$ cat config.mk
export PLATFORM = ihp-sg13g2
export DESIGN_NAME = atmega_spi_burst_m
export DESIGN_NICKNAME = d
export VERILOG_FILES = /design/src/rtl/atmega_spi_pkg.sv /design/src/rtl/atmega_spi_burst_fifo.sv /design/src/rtl/atmega_spi_burst_m.sv
export SDC_FILE = /design/constraint.sdc
export NUM_CORES = 1
export LEC_CHECK = 0
export BUFFER_PORTS_ARGS = -buffer_cell sg13g2_buf_2
export CAP_MARGIN = 20
export CELL_PAD_IN_SITES_DETAIL_PLACEMENT = 0
export CELL_PAD_IN_SITES_GLOBAL_PLACEMENT = 2
export CORE_ASPECT_RATIO = 1.4
export CORE_UTILIZATION = 42
export CTS_CLUSTER_DIAMETER = 80
export DETAILED_ROUTE_END_ITERATION = 10
export PLACE_DENSITY = 0.83
export SKIP_LAST_GASP = 1
export SLEW_MARGIN = 40
export SYNTH_ARGS = -nofsm -noshare
export SYNTH_HDL_FRONTEND = slang
export SYNTH_SLANG_ARGS = --single-unit
$ cat constraint.sdc
create_clock -name clk_i -period 1.3 [get_ports clk_i]
set_clock_uncertainty 0.2 [all_clocks]
set_input_delay 0 -clock clk_i [delete_from_list [all_inputs] [get_ports clk_i]]
set_output_delay 0 -clock clk_i [all_outputs]
set_load 0.005 [all_outputs]
$ cat src/rtl/atmega_spi_pkg.sv
// Shared definitions for the ATmega SPI burst sequencer: SPCR/SPSR bit
// positions, FSM state encoding and the SPCR image helper.
package atmega_spi_pkg;

  localparam int unsigned SPCR_SPIE = 7;
  localparam int unsigned SPCR_EN   = 6;
  localparam int unsigned SPCR_MSTR = 4;
  localparam int unsigned SPSR_SPIF = 7;

  typedef enum logic [2:0] {
    ST_IDLE = 3'd0,
    ST_CFG  = 3'd1,
    ST_CLR  = 3'd2,
    ST_LOAD = 3'd3,
    ST_POLL = 3'd4,
    ST_READ = 3'd5,
    ST_DONE = 3'd6
  } state_e;

  // Master mode enabled, interrupt masked: the sequencer polls SPIF itself.
  function automatic logic [7:0] spcr_image(input logic [7:0] cfg);
    logic [7:0] img;
    img            = cfg;
    img[SPCR_EN]   = 1'b1;
    img[SPCR_MSTR] = 1'b1;
    img[SPCR_SPIE] = 1'b0;
    return img;
  endfunction

endpackage

$ cat src/rtl/atmega_spi_burst_fifo.sv
// Synchronous FIFO with full/empty flags and a synchronous flush; head data
// is presented combinationally on data_o.
module atmega_spi_burst_fifo #(
  parameter int unsigned DEPTH = 16,
  parameter int unsigned WIDTH = 8
) (
  input  logic             clk_i,
  input  logic             rst_ni,
  input  logic             flush_i,
  input  logic             push_i,
  input  logic [WIDTH-1:0] data_i,
  input  logic             pop_i,
  output logic [WIDTH-1:0] data_o,
  output logic             full_o,
  output logic             empty_o
);

  localparam int unsigned AW = $clog2(DEPTH);
  localparam int unsigned CW = AW + 1;

  logic [WIDTH-1:0] mem_r [DEPTH];
  logic [AW-1:0]    wr_ptr_r;
  logic [AW-1:0]    rd_ptr_r;
  logic [CW-1:0]    count_r;
  logic             do_push_s;
  logic             do_pop_s;

  assign full_o    = (count_r == CW'(DEPTH));
  assign empty_o   = (count_r == {CW{1'b0}});
  assign do_push_s = push_i & ~full_o;
  assign do_pop_s  = pop_i & ~empty_o;
  assign data_o    = mem_r[rd_ptr_r];

  // Pointer and occupancy bookkeeping.
  always_ff @(posedge clk_i or negedge rst_ni) begin
    if (!rst_ni) begin
      wr_ptr_r <= {AW{1'b0}};
      rd_ptr_r <= {AW{1'b0}};
      count_r  <= {CW{1'b0}};
    end else if (flush_i) begin
      wr_ptr_r <= {AW{1'b0}};
      rd_ptr_r <= {AW{1'b0}};
      count_r  <= {CW{1'b0}};
    end else begin
      if (do_push_s) wr_ptr_r <= wr_ptr_r + AW'(1);
      if (do_pop_s)  rd_ptr_r <= rd_ptr_r + AW'(1);
      count_r <= count_r + CW'(do_push_s) - CW'(do_pop_s);
    end
  end

  // Storage array.
  always_ff @(posedge clk_i) begin
    if (do_push_s && !flush_i) mem_r[wr_ptr_r] <= data_i;
  end

endmodule

$ cat src/rtl/atmega_spi_burst_m.sv
// Burst sequencer driving the register port of an ATmega-style SPI master.
// Optional POLL watchdog: define ATMEGA_SPI_BURST_TIMEOUT_EN.
module atmega_spi_burst_m
  import atmega_spi_pkg::*;
#(
  parameter int unsigned BUS_ADDR_DATA_LEN = 8,
  parameter int unsigned SPCR_ADDR         = 32'h20,
  parameter int unsigned SPSR_ADDR         = 32'h21,
  parameter int unsigned SPDR_ADDR         = 32'h22,
  parameter int unsigned FIFO_DEPTH        = 16
`ifdef ATMEGA_SPI_BURST_TIMEOUT_EN
  ,
  parameter int unsigned TIMEOUT_CYCLES    = 4096
`endif
) (
  input  logic                         clk_i,
  input  logic                         rst_ni,
  input  logic                         start_i,
  input  logic [7:0]                   len_i,
  input  logic [7:0]                   cfg_i,
  output logic                         busy_o,
  output logic                         done_o,
  output logic                         err_o,
  input  logic [7:0]                   tx_data_i,
  input  logic                         tx_valid_i,
  output logic                         tx_ready_o,
  output logic [7:0]                   rx_data_o,
  output logic                         rx_valid_o,
  input  logic                         rx_ready_i,
  output logic [BUS_ADDR_DATA_LEN-1:0] spi_addr_o,
  output logic                         spi_wr_o,
  output logic                         spi_rd_o,
  output logic [7:0]                   spi_bus_o,
  input  logic [7:0]                   spi_bus_i
);

  localparam logic [BUS_ADDR_DATA_LEN-1:0] A_SPCR = BUS_ADDR_DATA_LEN'(SPCR_ADDR);
  localparam logic [BUS_ADDR_DATA_LEN-1:0] A_SPSR = BUS_ADDR_DATA_LEN'(SPSR_ADDR);
  localparam logic [BUS_ADDR_DATA_LEN-1:0] A_SPDR = BUS_ADDR_DATA_LEN'(SPDR_ADDR);

  state_e     state_r, state_s;
  logic [8:0] rem_r, rem_s;
  logic       busy_r, done_r;
  logic       wr_s, rd_s;
  logic [BUS_ADDR_DATA_LEN-1:0] addr_s;
  logic [7:0] bus_s;
  logic       tx_pop_s, rx_push_s, tx_flush_s;
  logic [7:0] tx_head_s;
  logic       tx_full_s, tx_empty_s, rx_full_s, rx_empty_s;

  atmega_spi_burst_fifo #(.DEPTH(FIFO_DEPTH), .WIDTH(8)) u_tx_fifo (
    .clk_i   (clk_i),
    .rst_ni  (rst_ni),
    .flush_i (tx_flush_s),
    .push_i  (tx_valid_i),
    .data_i  (tx_data_i),
    .pop_i   (tx_pop_s),
    .data_o  (tx_head_s),
    .full_o  (tx_full_s),
    .empty_o (tx_empty_s)
  );

  atmega_spi_burst_fifo #(.DEPTH(FIFO_DEPTH), .WIDTH(8)) u_rx_fifo (
    .clk_i   (clk_i),
    .rst_ni  (rst_ni),
    .flush_i (1'b0),
    .push_i  (rx_push_s),
    .data_i  (spi_bus_i),
    .pop_i   (rx_ready_i),
    .data_o  (rx_data_o),
    .full_o  (rx_full_s),
    .empty_o (rx_empty_s)
  );

  assign tx_ready_o = ~tx_full_s;
  assign rx_valid_o = ~rx_empty_s;
  assign busy_o     = busy_r;
  assign done_o     = done_r;
  assign spi_wr_o   = wr_s;
  assign spi_rd_o   = rd_s;
  assign spi_addr_o = addr_s;
  assign spi_bus_o  = bus_s;

`ifdef ATMEGA_SPI_BURST_TIMEOUT_EN
  localparam logic [12:0] TMO_LAST = 13'(TIMEOUT_CYCLES - 1);
  logic [12:0] tmo_r;
  logic        err_r;
  logic        tmo_hit_s;
  assign err_o = err_r;
`else
  assign err_o = 1'b0;
`endif

  // Next-state and register-port access decode, one access per cycle.
  always_comb begin
    state_s    = state_r;
    rem_s      = rem_r;
    wr_s       = 1'b0;
    rd_s       = 1'b0;
    addr_s     = {BUS_ADDR_DATA_LEN{1'b0}};
    bus_s      = 8'h00;
    tx_pop_s   = 1'b0;
    rx_push_s  = 1'b0;
    tx_flush_s = 1'b0;
`ifdef ATMEGA_SPI_BURST_TIMEOUT_EN
    tmo_hit_s  = 1'b0;
`endif
    case (state_r)
      ST_IDLE: begin
        if (start_i) begin
          state_s = ST_CFG;
          rem_s   = (len_i == 8'd0) ? 9'd256 : {1'b0, len_i};
        end else begin
          state_s = ST_IDLE;
        end
      end
      ST_CFG: begin
        wr_s    = 1'b1;
        addr_s  = A_SPCR;
        bus_s   = spcr_image(cfg_i);
        state_s = ST_CLR;
      end
      ST_CLR: begin
        rd_s    = 1'b1;
        addr_s  = A_SPSR;
        state_s = ST_LOAD;
      end
      ST_LOAD: begin
        if (tx_empty_s) begin
          state_s = ST_LOAD;
        end else begin
          wr_s     = 1'b1;
          addr_s   = A_SPDR;
          bus_s    = tx_head_s;
          tx_pop_s = 1'b1;
          state_s  = ST_POLL;
        end
      end
      ST_POLL: begin
        rd_s   = 1'b1;
        addr_s = A_SPSR;
        if (spi_bus_i[SPSR_SPIF]) begin
          state_s = ST_READ;
        end
`ifdef ATMEGA_SPI_BURST_TIMEOUT_EN
        else if (tmo_r == TMO_LAST) begin
          state_s    = ST_DONE;
          tx_flush_s = 1'b1;
          tmo_hit_s  = 1'b1;
        end
`endif
        else begin
          state_s = ST_POLL;
        end
      end
      ST_READ: begin
        // SPDR keeps the received byte, so a full RX FIFO just delays the read.
        if (rx_full_s) begin
          state_s = ST_READ;
        end else begin
          rd_s      = 1'b1;
          addr_s    = A_SPDR;
          rx_push_s = 1'b1;
          rem_s     = rem_r - 9'd1;
          state_s   = (rem_r == 9'd1) ? ST_DONE : ST_LOAD;
        end
      end
      ST_DONE: begin
        state_s = ST_IDLE;
      end
      default: begin
        state_s = ST_IDLE;
      end
    endcase
  end

  // State, byte counter and registered status outputs.
  always_ff @(posedge clk_i or negedge rst_ni) begin
    if (!rst_ni) begin
      state_r <= ST_IDLE;
      rem_r   <= 9'd0;
      busy_r  <= 1'b0;
      done_r  <= 1'b0;
    end else begin
      state_r <= state_s;
      rem_r   <= rem_s;
      busy_r  <= (state_s != ST_IDLE) && (state_s != ST_DONE);
      done_r  <= (state_s == ST_DONE);
    end
  end

`ifdef ATMEGA_SPI_BURST_TIMEOUT_EN
  // POLL watchdog and sticky error flag.
  always_ff @(posedge clk_i or negedge rst_ni) begin
    if (!rst_ni) begin
      tmo_r <= 13'd0;
      err_r <= 1'b0;
    end else begin
      tmo_r <= (state_r == ST_POLL) ? tmo_r + 13'd1 : 13'd0;
      if (state_r == ST_IDLE && start_i) begin
        err_r <= 1'b0;
      end else if (tmo_hit_s) begin
        err_r <= 1'b1;
      end else begin
        err_r <= err_r;
      end
    end
  end
`endif

endmodule
==> results of run 1 <==
[synth_stat cells (all sizes together)]
master	count
nand2b	6
mux4	75
a22oi	13
nand2	32
buf	123
dfrbpq	296
nor2b	14
nor2	40
nor3	9
nand3	12
or4	2
a21o	11
a21oi	21
tiehi	1
xnor2	17
and2	5
nor4	9
and3	2
and4	1
tielo	1
o21ai	31
nand3b	8
inv	16
xor2	6
mux2	263
a221oi	1
nand4	4
or3	1
or2	8
[state kept, by name (all words and copies together), names as in the netlist]
name	count
busy_o	1
done_o	1
rem_r	9
state_r	3
u_rx_fifo.count_r	5
u_rx_fifo.mem_r	128
u_rx_fifo.rd_ptr_r	4
u_rx_fifo.wr_ptr_r	4
u_tx_fifo.count_r	5
u_tx_fifo.mem_r	128
u_tx_fifo.rd_ptr_r	4
u_tx_fifo.wr_ptr_r	4
[worst register-to-register path, delay by kind of cell (launching register included)]
kind / cells / stage delay (ns)
simple gates: 3 / 0.41
buf+inv: 3 / 0.34
flops: 1 / 0.18
mux: 1 / 0.17
compound gates: 1 / 0.10
[power by group]
part / switching [mW] / internal [mW]
clock network: 2.77 / 5.48
registers: 1.26 / 16.5
logic: 3.89 / 6.84
[repair_timing]
action                                  in CTS  in global routing
hold buffers                                28                  0
endpoints found under the hold margin      303                  0
setup buffers                               28                 29
gates resized for setup                     87                 68
endpoints found under the setup margin     294                304
pin swaps                                   37                 32
[per-layer routing]
metal   wire length (um)  up-vias
Metal5                 0        -
Metal4               471        0
Metal3             18300       49
Metal2             27540     4060
Metal1                 -     4790
[cells by family (layout without fill, tap and decap cells)]
family                 count (synthesis)  after routing  share of synthesized area (%)
multiplexers                         338            338                          29.42
flip-flops                           296            296                          55.91
AND/OR/NAND/NOR                      153            153                          5.366
buffers and inverters                139            398                          4.960
AO/OA/AOI/OAI                         77             77                          2.999
XOR/XNOR                              23             23                          1.287
other                                  2            262                        0.05597
[how the worst min path moves through the flow]
stage              endpoint  slack, ns  depth (start not counted)
2_1_floorplan  spi_bus_o[0]      -0.12                          2
3_3_place_gp   spi_bus_o[1]      0.007                          4
3_5_place_dp   spi_bus_o[5]       0.01                          4
4_1_cts        spi_bus_o[5]       0.01                          4
5_1_grt        spi_bus_o[1]       0.03                          4
6_report       spi_bus_o[5]      0.007                          4
[layout make-up]
cell class	count	area (sq um)	share of cell area, %
multi-input combinational	591	10380	30.82
timing repair buffer	333	4576	13.58
clock buffer	49	2223	6.598
sequential	296	14520	43.09
inverter	16	88.91	0.2639
tie	262	1901	5.645
==> flow_summary.yaml, run 1 <==
setup_path:
  r2r-start: "state_r[1]$_DFF_PN0_"
  worst-path-stages: 7
  worst_r2r_path_depth: 8
  reg2reg_setup_slack_ns: -0.22
  worst_endpoint_data_arrival_time_ns: 1.32
  crit_path_end_kind: "output pin"
  setup.worst_path.class: "reg2out"
  path_cells: "buf_16 > buf_16 > mux4_1 > mux4_1 > a22oi_1 > inv_1 > buf_2"
  critical-path-top-delay-family: "multiplexers"
  worstSetupStartpoint: "u_tx_fifo.rd_ptr_r[0]$_DFFE_PN0P_"
  critical_path.n_buffers_inverters: 4
  cp.required_ns: 1.10
  timing.rr.end: "u_rx_fifo.mem_r[7][1]$_DFFE_PP_"
  worst_setup_endpoint: "spi_bus_o[3]"
  cp_slowest_cell: "mux4_1"
  worst-path-max-fanout: 6
  start_kind: "flop"
  timing.critical_path.slowest_cell_delay_ns: 0.23
floorplanning:
  die-area_sq_um: 80620
  core-area_sq_um: 60910
  initial_core_utilization_pct: 42.58
  std_cell_rows: 77
  tapCellCount: 0
  die_y_um: 329.0
  ios: 68
  die_w_um: 245.0
global_routing:
  global_route.peak_usage_layer: "Metal2"
  gr-usage-metal3_pct: 10.88
  use_metal2_pct: 20.21
  number_of_antenna_violations_at_the_first_check_in_global_routing: 0
  grt-ovfl-total: 0
  use_metal4_pct: 0.01086
  grt_first_pass_wirelength_mm: 70.16
  maximum_number_of_pins_on_one_net_before_global_route_repair: 9
  groute.usage.overall_pct: 7.507
  first_global_vias: 9780
power_and_ir_drop:
  leakage_nw: 1983
  peakVddDrop_v: 0.01229
  power.density_cell_area_nw_per_um2: 1091
  total_power_consumption_of_the_routed_design_mw: 36.74
yosys:
  synthCells: 1028
  avgSynthCellArea_sq_um: 25.23
  synth.top_cells.by_area: "dfrbpq_1 (56%), mux2_1 (18%), mux4_1 (11%), buf_1 (1.9%), buf_4 (1.5%)"
  post-synth-top-area-cell: "dfrbpq_1"
  part_of_the_yosys_area_used_for_sequential_elements_pct: 55.91
  synthDominantCellAreaShare_pct: 55.91
  post_synth_instance_area_sq_um: 25940
  ys_ff_latch: 296
  yosysUniqueCellTypes: 37
  synth_warn: 1
sta:
  maxSlewHeadroom_pct: 89.29
  period_share_pct: 117.2
  final.setup.worst_slack_ns: -0.2236
  finalSetupViolations: 193
  tns_ns: -16.43
  max_freq_mhz: 656.3
  max_fanout_violation_count: 0
  hold_viol_final: 0
  tightest_slew_ns: 0.2685
  final.min_clock_period_ns: 1.524
  rsz0062_at_grt: "true"
  maxSlewViolCount: 0
  fin_hold_ws_ns: 0.007003
route:
  route.detailed.vias_per_inst: 5.752
  drt.antenna.violating_nets: 0
  post_drt_wl_per_cell_um: 29.93
  wl_mm: 46.31
  drt_first_iter_violations: 402
  routed-via-count: 8899
  dr.pass1.iters: 4
  drcViolationCount: 0
hold_path:
  holdCritStartpoint: "cfg_i[5]"
  holdCritPathClass: "in2out"
place:
  placement.cell_area_sq_um: 29550
  placement_setup_slack_ns: -0.1657
  portBuffers: 58
  gp_routability_congestion: 0.4800
  detailedPlacementHpwl_mm: 33.71
  dpl.cell_count: 1419
clocking:
  cts_sink_cnt: 296
  cts_root_buffer: "buf_16"
  cts_inserted_buffers: 46
  cts_tree: "built"
  cts_max_path_buffers: 3
  clock_latency_ns: 0.26
  cts-htree-levels: 3
  clock_slew_at_reported_path_ffs_ns: 0.02
finish:
  layout_commonest_cell: "dfrbpq_1"
  fin_cells: 1547
  design_area_sq_um: 33680
  antenna_diode_count: 0
  drive_above_1_share_pct: 19.78
  postLayoutCoreUtil_pct: 55.30
  layout.cells.most_common_list: "dfrbpq_1 (288), mux2_1 (263), tiehi (256)"
  fin_nets: 1583
  fill_cells: 3107
  synthToLayoutAreaGrowth_pct: 29.88
status:
  run_status: "finished, violations left"
  violations: "negative setup slack"
job:
  timing.max_cap.violations: 0
(Power assumes the default switching activity.)
==> run 2: changes to the inputs <==
--- a/config.mk
+++ b/config.mk
@@ -5,12 +5,13 @@
 export SDC_FILE = /design/constraint.sdc
 export NUM_CORES = 1
 export LEC_CHECK = 0
+export ABC_AREA = 1
 export BUFFER_PORTS_ARGS = -buffer_cell sg13g2_buf_2
 export CAP_MARGIN = 20
 export CELL_PAD_IN_SITES_DETAIL_PLACEMENT = 0
 export CELL_PAD_IN_SITES_GLOBAL_PLACEMENT = 2
 export CORE_ASPECT_RATIO = 1.4
-export CORE_UTILIZATION = 42
+export CORE_UTILIZATION = 37
 export CTS_CLUSTER_DIAMETER = 80
 export DETAILED_ROUTE_END_ITERATION = 10
 export PLACE_DENSITY = 0.83
==> flow_summary.yaml, run 2 <==
finish:
  fill_cells: 3870
  postLayoutCoreUtil_pct: 52.90
  fin_nets: 2298
  synthToLayoutAreaGrowth_pct: 41.86
  seq_area_sq_um: 14520
  layout_commonest_cell: "o21ai_1"
  drive_above_1_share_pct: 24.14
  reg.largest.list: "u_rx_fifo.mem_r (128), u_tx_fifo.mem_r (128), rem_r (9)"
  multi_input_area_sq_um: 10510
  layout.cells.most_common_list: "o21ai_1 (298), dfrbpq_1 (285), tiehi (256)"
  fin_cells: 2262
  antenna_diode_count: 0
setup_path:
  reg2reg_setup_slack_ns: -0.20
  crit_path_frequent_cell: "o21ai_1"
  timing.critical_path.slowest_cell_delay_ns: 0.24
  crit_path_end_kind: "output pin"
  r2r-start: "state_r[0]$_DFF_PN0_"
  cp.required_ns: 1.10
  cp_slowest_cell: "dfrbpq_2"
  path_cells: "buf_1 > buf_8 > o21ai_1 > o21ai_1 > a21oi_2 > o21ai_1 > buf_2"
  critical-path-top-delay-family: "compound AO/OA/AOI/OAI gates"
  worstSetupStartpoint: "u_rx_fifo.rd_ptr_r[0]$_DFFE_PN0P_"
  timing.rr.end: "u_rx_fifo.count_r[3]$_DFF_PN0_"
  worst_setup_endpoint: "rx_data_o[7]"
  start_kind: "flop"
  worst-path-max-fanout: 8
  setup.worst_path.class: "reg2out"
  critical_path.n_buffers_inverters: 3
  worst_r2r_path_depth: 11
  worst-path-stages: 7
  worst_endpoint_data_arrival_time_ns: 1.40
power_and_ir_drop:
  share_clk_of_total_power_pct: 22.0
  power.density_cell_area_nw_per_um2: 1033
  leakage_nw: 2318
  p_int_mw: 27.49
  total_power_consumption_of_the_routed_design_mw: 37.64
  peakVddDrop_v: 0.02050
  p_comb_share_pct: 32.7
  pwr-share-seq_pct: 45.3
  netSwitchingFraction_pct: 26.96
  switching_power_mw: 10.15
yosys:
  commonest_cells_in_the_synthesized_netlist: "nand2_1 (331), o21ai_1 (298), dfrbpq_1 (296)"
  post-synth-top-area-cell: "dfrbpq_1"
  postSynth.topFlopCell: "dfrbpq_1"
  part_of_the_yosys_area_used_for_sequential_elements_pct: 56.45
  post_synth_instance_area_sq_um: 25690
  synth.top_cells.by_area: "dfrbpq_1 (56%), o21ai_1 (11%), nand2_1 (9.4%), nand3_1 (3.7%), nand2b_1 (3.6%)"
  avgSynthCellArea_sq_um: 16.17
  synth_most_common_cell: "nand2_1"
  synthCells: 1589
  yosysUniqueCellTypes: 31
  ys_ff_latch: 296
  synthDominantCellAreaShare_pct: 56.45
  synth_warn: 1
floorplanning:
  initial_core_utilization_pct: 37.29
  die_y_um: 346.8
  ios: 68
  tapCellCount: 0
  core-area_sq_um: 68890
  die-area_sq_um: 89350
  std_cell_rows: 82
  die_w_um: 257.7
place:
  portBuffers: 58
  dpl.cell_count: 2121
  detailedPlacementHpwl_mm: 44.67
  gp_routability_congestion: 0.4842
global_routing:
  groute.usage.overall_pct: 8.521
  first_global_vias: 12570
  grt-ovfl-total: 0
  grt_first_pass_wirelength_mm: 88.69
  number_of_antenna_violations_at_the_first_check_in_global_routing: 1
  maximum_number_of_pins_on_one_net_before_global_route_repair: 9
clocking:
  cts_max_path_buffers: 3
  cts_inserted_buffers: 46
  clock_latency_ns: 0.27
  clock_slew_at_reported_path_ffs_ns: 0.02
  cts_sink_cnt: 296
  cts-htree-levels: 3
  cts_tree: "built"
  cts_root_buffer: "buf_16"
sta:
  final.setup.worst_slack_ns: -0.3035
  rsz0062_at_grt: "true"
  finalSetupViolations: 294
  tightest_slew_ns: 0.2840
  max_fanout_violation_count: 0
  hold_viol_final: 0
  maxSlewViolCount: 0
  fin_hold_ws_ns: 0.01061
  period_share_pct: 123.3
  final.min_clock_period_ns: 1.603
  maxSlewHeadroom_pct: 88.67
  max_freq_mhz: 623.6
route:
  routed-via-count: 12730
  wl_mm: 59.15
  drcViolationCount: 0
  route.detailed.vias_per_inst: 5.629
  dr.pass1.iters: 4
  post_drt_wl_per_cell_um: 26.15
  drt.antenna.violating_nets: 0
  drt_first_iter_violations: 721
hold_path:
  holdCritPathClass: "in2out"
status:
  run_status: "finished, violations left"
  violations: "negative setup slack"
job:
  timing.max_cap.violations: 0
-- run 2: changes by cell type in the layout (fill, tap and decap cells not counted), sizes merged, moves of 7 or more --
cell | before | now
a21oi | 21 | 84
inv | 16 | 70
nor3 | 9 | 26
o21ai | 31 | 298
or2 | 8 | 1
buf | 354 | 490
nand2b | 6 | 103
a221oi | 1 | 9
mux2 | 263 | 1
nand2 | 32 | 360
nand3 | 12 | 104
mux4 | 75 | 0
a22oi | 13 | 26
-- run 2: how the worst min path moves through the flow --
stage,from,end,slack (ns),cells past startpoint
CTS,cfg_i[3],spi_bus_o[3],0.01,3
global placement,cfg_i[5],spi_bus_o[5],0.01,4
global route,cfg_i[1],spi_bus_o[1],0.03,3
finish,cfg_i[1],spi_bus_o[1],0.01,3
floorplan,cfg_i[5],spi_bus_o[5],-0.12,2
detailed placement,spi_bus_i[0],u_rx_fifo.mem_r[14][0]$_DFFE_PP_,0.01,3
-- run 2: cells by family after synthesis --
group,Yosys count,share of synthesized area [%]
xor gates and xnor gates,22,1.243
DFF,296,56.45
and+or+nand+nor,667,21.51
AOI/OAI and AO/OA,426,15.54
muxes,1,0.07064
buffers and inverters,175,5.121
other,2,0.05651
-- run 2: through the flow --
step,TNS [ns],setup slack [ns],instance area (sq um)
2_1_floorplan,-8.078,-0.07684,27670
3_3_place_gp,-18.65,-0.1413,30800
3_5_place_dp,-20.80,-0.1641,30800
4_1_cts,-29.56,-0.2975,35010
5_1_grt,-60.52,-0.4220,36440
6_report,-31.64,-0.3035,36440
-- run 2: routing by layer --
| metal | vias to the layer above | GRT usage (%) | wire length (um) | part of all wire (%) |
|---|---|---|---|---|
| Metal3 | 270 | 11.07 | 21020 | 36 |
| Metal2 | 5802 | 23.95 | 35850 | 61 |
| Metal5 | - | 0 | 0 | 0 |
| Metal4 | 0 | 0.2551 | 2274 | 3.8 |
| Metal1 | 6660 | - | - | - |
-- run 2: final cells by class --
type / count / share of cell area (%)
sequential: 296 / 39.85
multi-input combinational: 1116 / 28.86
timing repair buffer: 469 / 18.71
clock buffer: 49 / 6.100
tie: 262 / 5.218
inverter: 70 / 1.270
-- run 2: power by group through the flow --
stage               Combinational [mW]  Clock (mW)  Sequential, mW
floorplan                         5.67           0            16.6
global placement                  10.0           0            16.9
detailed placement                10.1           0            17.0
CTS                               11.3        8.38            17.0
global route                      13.5        8.72            17.3
finish                            12.3        8.28            17.0
-- run 2: repair_timing --
item / 4_1_cts / 5_1_grt
setup buffers: 44 / 39
endpoints found under the setup margin: 300 / 314
hold buffers: 28 / 0
resized for setup: 200 / 180
endpoints found under the hold margin: 149 / 0
pin swaps: 75 / 73
-- run 2: worst min-delay path: stages --
cell and delay, ns:
buf_2 0.05, a21o_1 0.09, buf_2 0.07
==> run 3: changes to the inputs <==
--- a/config.mk
+++ b/config.mk
@@ -15,6 +15,7 @@
 export CTS_CLUSTER_DIAMETER = 80
 export DETAILED_ROUTE_END_ITERATION = 10
 export PLACE_DENSITY = 0.83
+export SKIP_CTS_REPAIR_TIMING = 1
 export SKIP_LAST_GASP = 1
 export SLEW_MARGIN = 40
 export SYNTH_ARGS = -nofsm -noshare
==> flow_summary.yaml, run 3 (synthesis results as in run 2) <==
status:
  run_status: "finished, violations left"
  violations: "negative hold slack, negative setup slack"
power_and_ir_drop:
  leakage_nw: 2340
  peakVddDrop_v: 0.02027
  power.density_cell_area_nw_per_um2: 1038
setup_path:
  reg2reg_setup_slack_ns: -0.21
  crit_path_end_kind: "output pin"
  cp.required_ns: 1.10
  worst-path-max-fanout: 8
  cp_slowest_cell: "dfrbpq_2"
  r2r-start: "u_rx_fifo.count_r[2]$_DFF_PN0_"
  worst_r2r_path_depth: 10
  setup.worst_path.class: "reg2out"
  path_cells: "inv_4 > buf_8 > buf_1 > nand2b_1 > nand3_1 > nand3_1 > a21oi_1 > nand2b_1 > o21ai_1 > buf_2"
  worst_endpoint_data_arrival_time_ns: 1.38
  start_kind: "flop"
  timing.critical_path.slowest_cell_delay_ns: 0.25
  worstSetupStartpoint: "u_tx_fifo.rd_ptr_r[0]$_DFFE_PN0P_"
route:
  drt_first_iter_violations: 701
  wl_metal3_mm: 20.87
  wl_metal2_mm: 35.65
  post_drt_wl_per_cell_um: 25.97
  drcViolationCount: 0
  route.detailed.vias_per_inst: 5.617
  wl_metal4_mm: 1.870
  wl_mm: 58.39
  dr.pass1.iters: 4
  routed-via-count: 12630
  drt.antenna.violating_nets: 0
finish:
  synthToLayoutAreaGrowth_pct: 38.98
  layout.cells.most_common_list: "o21ai_1 (298), dfrbpq_1 (287), tiehi (256)"
  layout_commonest_cell: "o21ai_1"
  drive_above_1_share_pct: 23.62
  antenna_diode_count: 0
  reg.largest.list: "u_rx_fifo.mem_r (128), u_tx_fifo.mem_r (128), rem_r (9)"
  fin_cells: 2248
  fin_nets: 2284
  postLayoutCoreUtil_pct: 51.82
place:
  placement_setup_slack_ns: -0.1641
  gp_routability_congestion: 0.4842
  portBuffers: 58
  dpl.cell_count: 2121
  detailedPlacementHpwl_mm: 44.67
sta:
  maxSlewViolCount: 0
  hold_viol_final: 1
  final.setup.worst_slack_ns: -0.2780
  rsz0062_at_grt: "true"
  max_freq_mhz: 633.7
  max_fanout_violation_count: 0
  fin_hold_ws_ns: -0.006274
  finalSetupViolations: 289
  tightest_slew_ns: 0.2966
  period_share_pct: 121.4
  final.min_clock_period_ns: 1.578
  maxSlewHeadroom_pct: 88.17
clocking:
  cts_root_buffer: "buf_16"
  cts_inserted_buffers: 46
  cts_max_path_buffers: 3
  clock_slew_at_reported_path_ffs_ns: 0.02
  cts-htree-levels: 3
  cts_sink_cnt: 296
  clock_latency_ns: 0.27
  cts_tree: "built"
global_routing:
  first_global_vias: 12230
  grt-ovfl-total: 0
  number_of_antenna_violations_at_the_first_check_in_global_routing: 1
  groute.usage.overall_pct: 8.307
  grt_first_pass_wirelength_mm: 86.27
  maximum_number_of_pins_on_one_net_before_global_route_repair: 9
floorplanning:
  core-area_sq_um: 68890
  die_y_um: 346.8
  die_w_um: 257.7
  std_cell_rows: 82
  initial_core_utilization_pct: 37.29
  ios: 68
  tapCellCount: 0
  die-area_sq_um: 89350
hold_path:
  holdCritPathClass: "in2reg"
  holdCritStartpoint: "start_i"
  worst_hold_stages: 6
job:
  timing.max_cap.violations: 0
run 3: cell count changes in the layout (fill, tap and decap cells not counted), sizes merged:
cell / previous run / this run
buf: 490 / 478
dlygate4sd3: 28 / 26
run 3: report_power, final:
part | switching [mW] | internal (mW)
clock | 2.80 | 5.48
combinational | 6.07 | 5.69
sequential | 1.16 | 15.9
run 3: through the flow:
stage / total power, mW / setup TNS [ns] / area, sq um
after global placement: 26.94 / -18.65 / 30800
final: 37.07 / -34.57 / 35700
after floorplan: 22.26 / -8.078 / 27670
after global routing: 38.91 / -61.19 / 35700
after CTS: 35.46 / -30.44 / 33030
after detailed placement: 27.11 / -20.80 / 30800
run 3: final timing paths:
kind                                                   end
max                                           spi_bus_o[4]
max in group asynchronous                 busy_o$_DFF_PN0_
min in group asynchronous   u_tx_fifo.count_r[4]$_DFF_PN0_
min                                   rem_r[5]$_DFFE_PN0P_
min reg2reg                u_tx_fifo.mem_r[9][5]$_DFFE_PP_
max reg2reg                u_rx_fifo.mem_r[0][4]$_DFFE_PP_
run 3: final cells by class:
type,instances,area (sq um)
multi-input cells,1116,10500
fillers,3925,33190
inverters,70,428.2
tie cells,262,1901
clock buffers,49,2223
repair buffers,455,6127
flip-flops and latches,296,14520
run 3: critical path, delay by kind of cell, from the launching register on:
kind,cells,cell delay (ns)
buf+inv,4,0.35
simple gates,4,0.32
flops,1,0.25
compound gates,2,0.21
run 3: metal layers:
| layer | global-route usage, % | share of wire, % |
|---|---|---|
| Metal4 | 0.08029 | 3.2 |
| Metal3 | 10.92 | 36 |
| Metal2 | 23.35 | 61 |
| Metal5 | 0 | 0 |
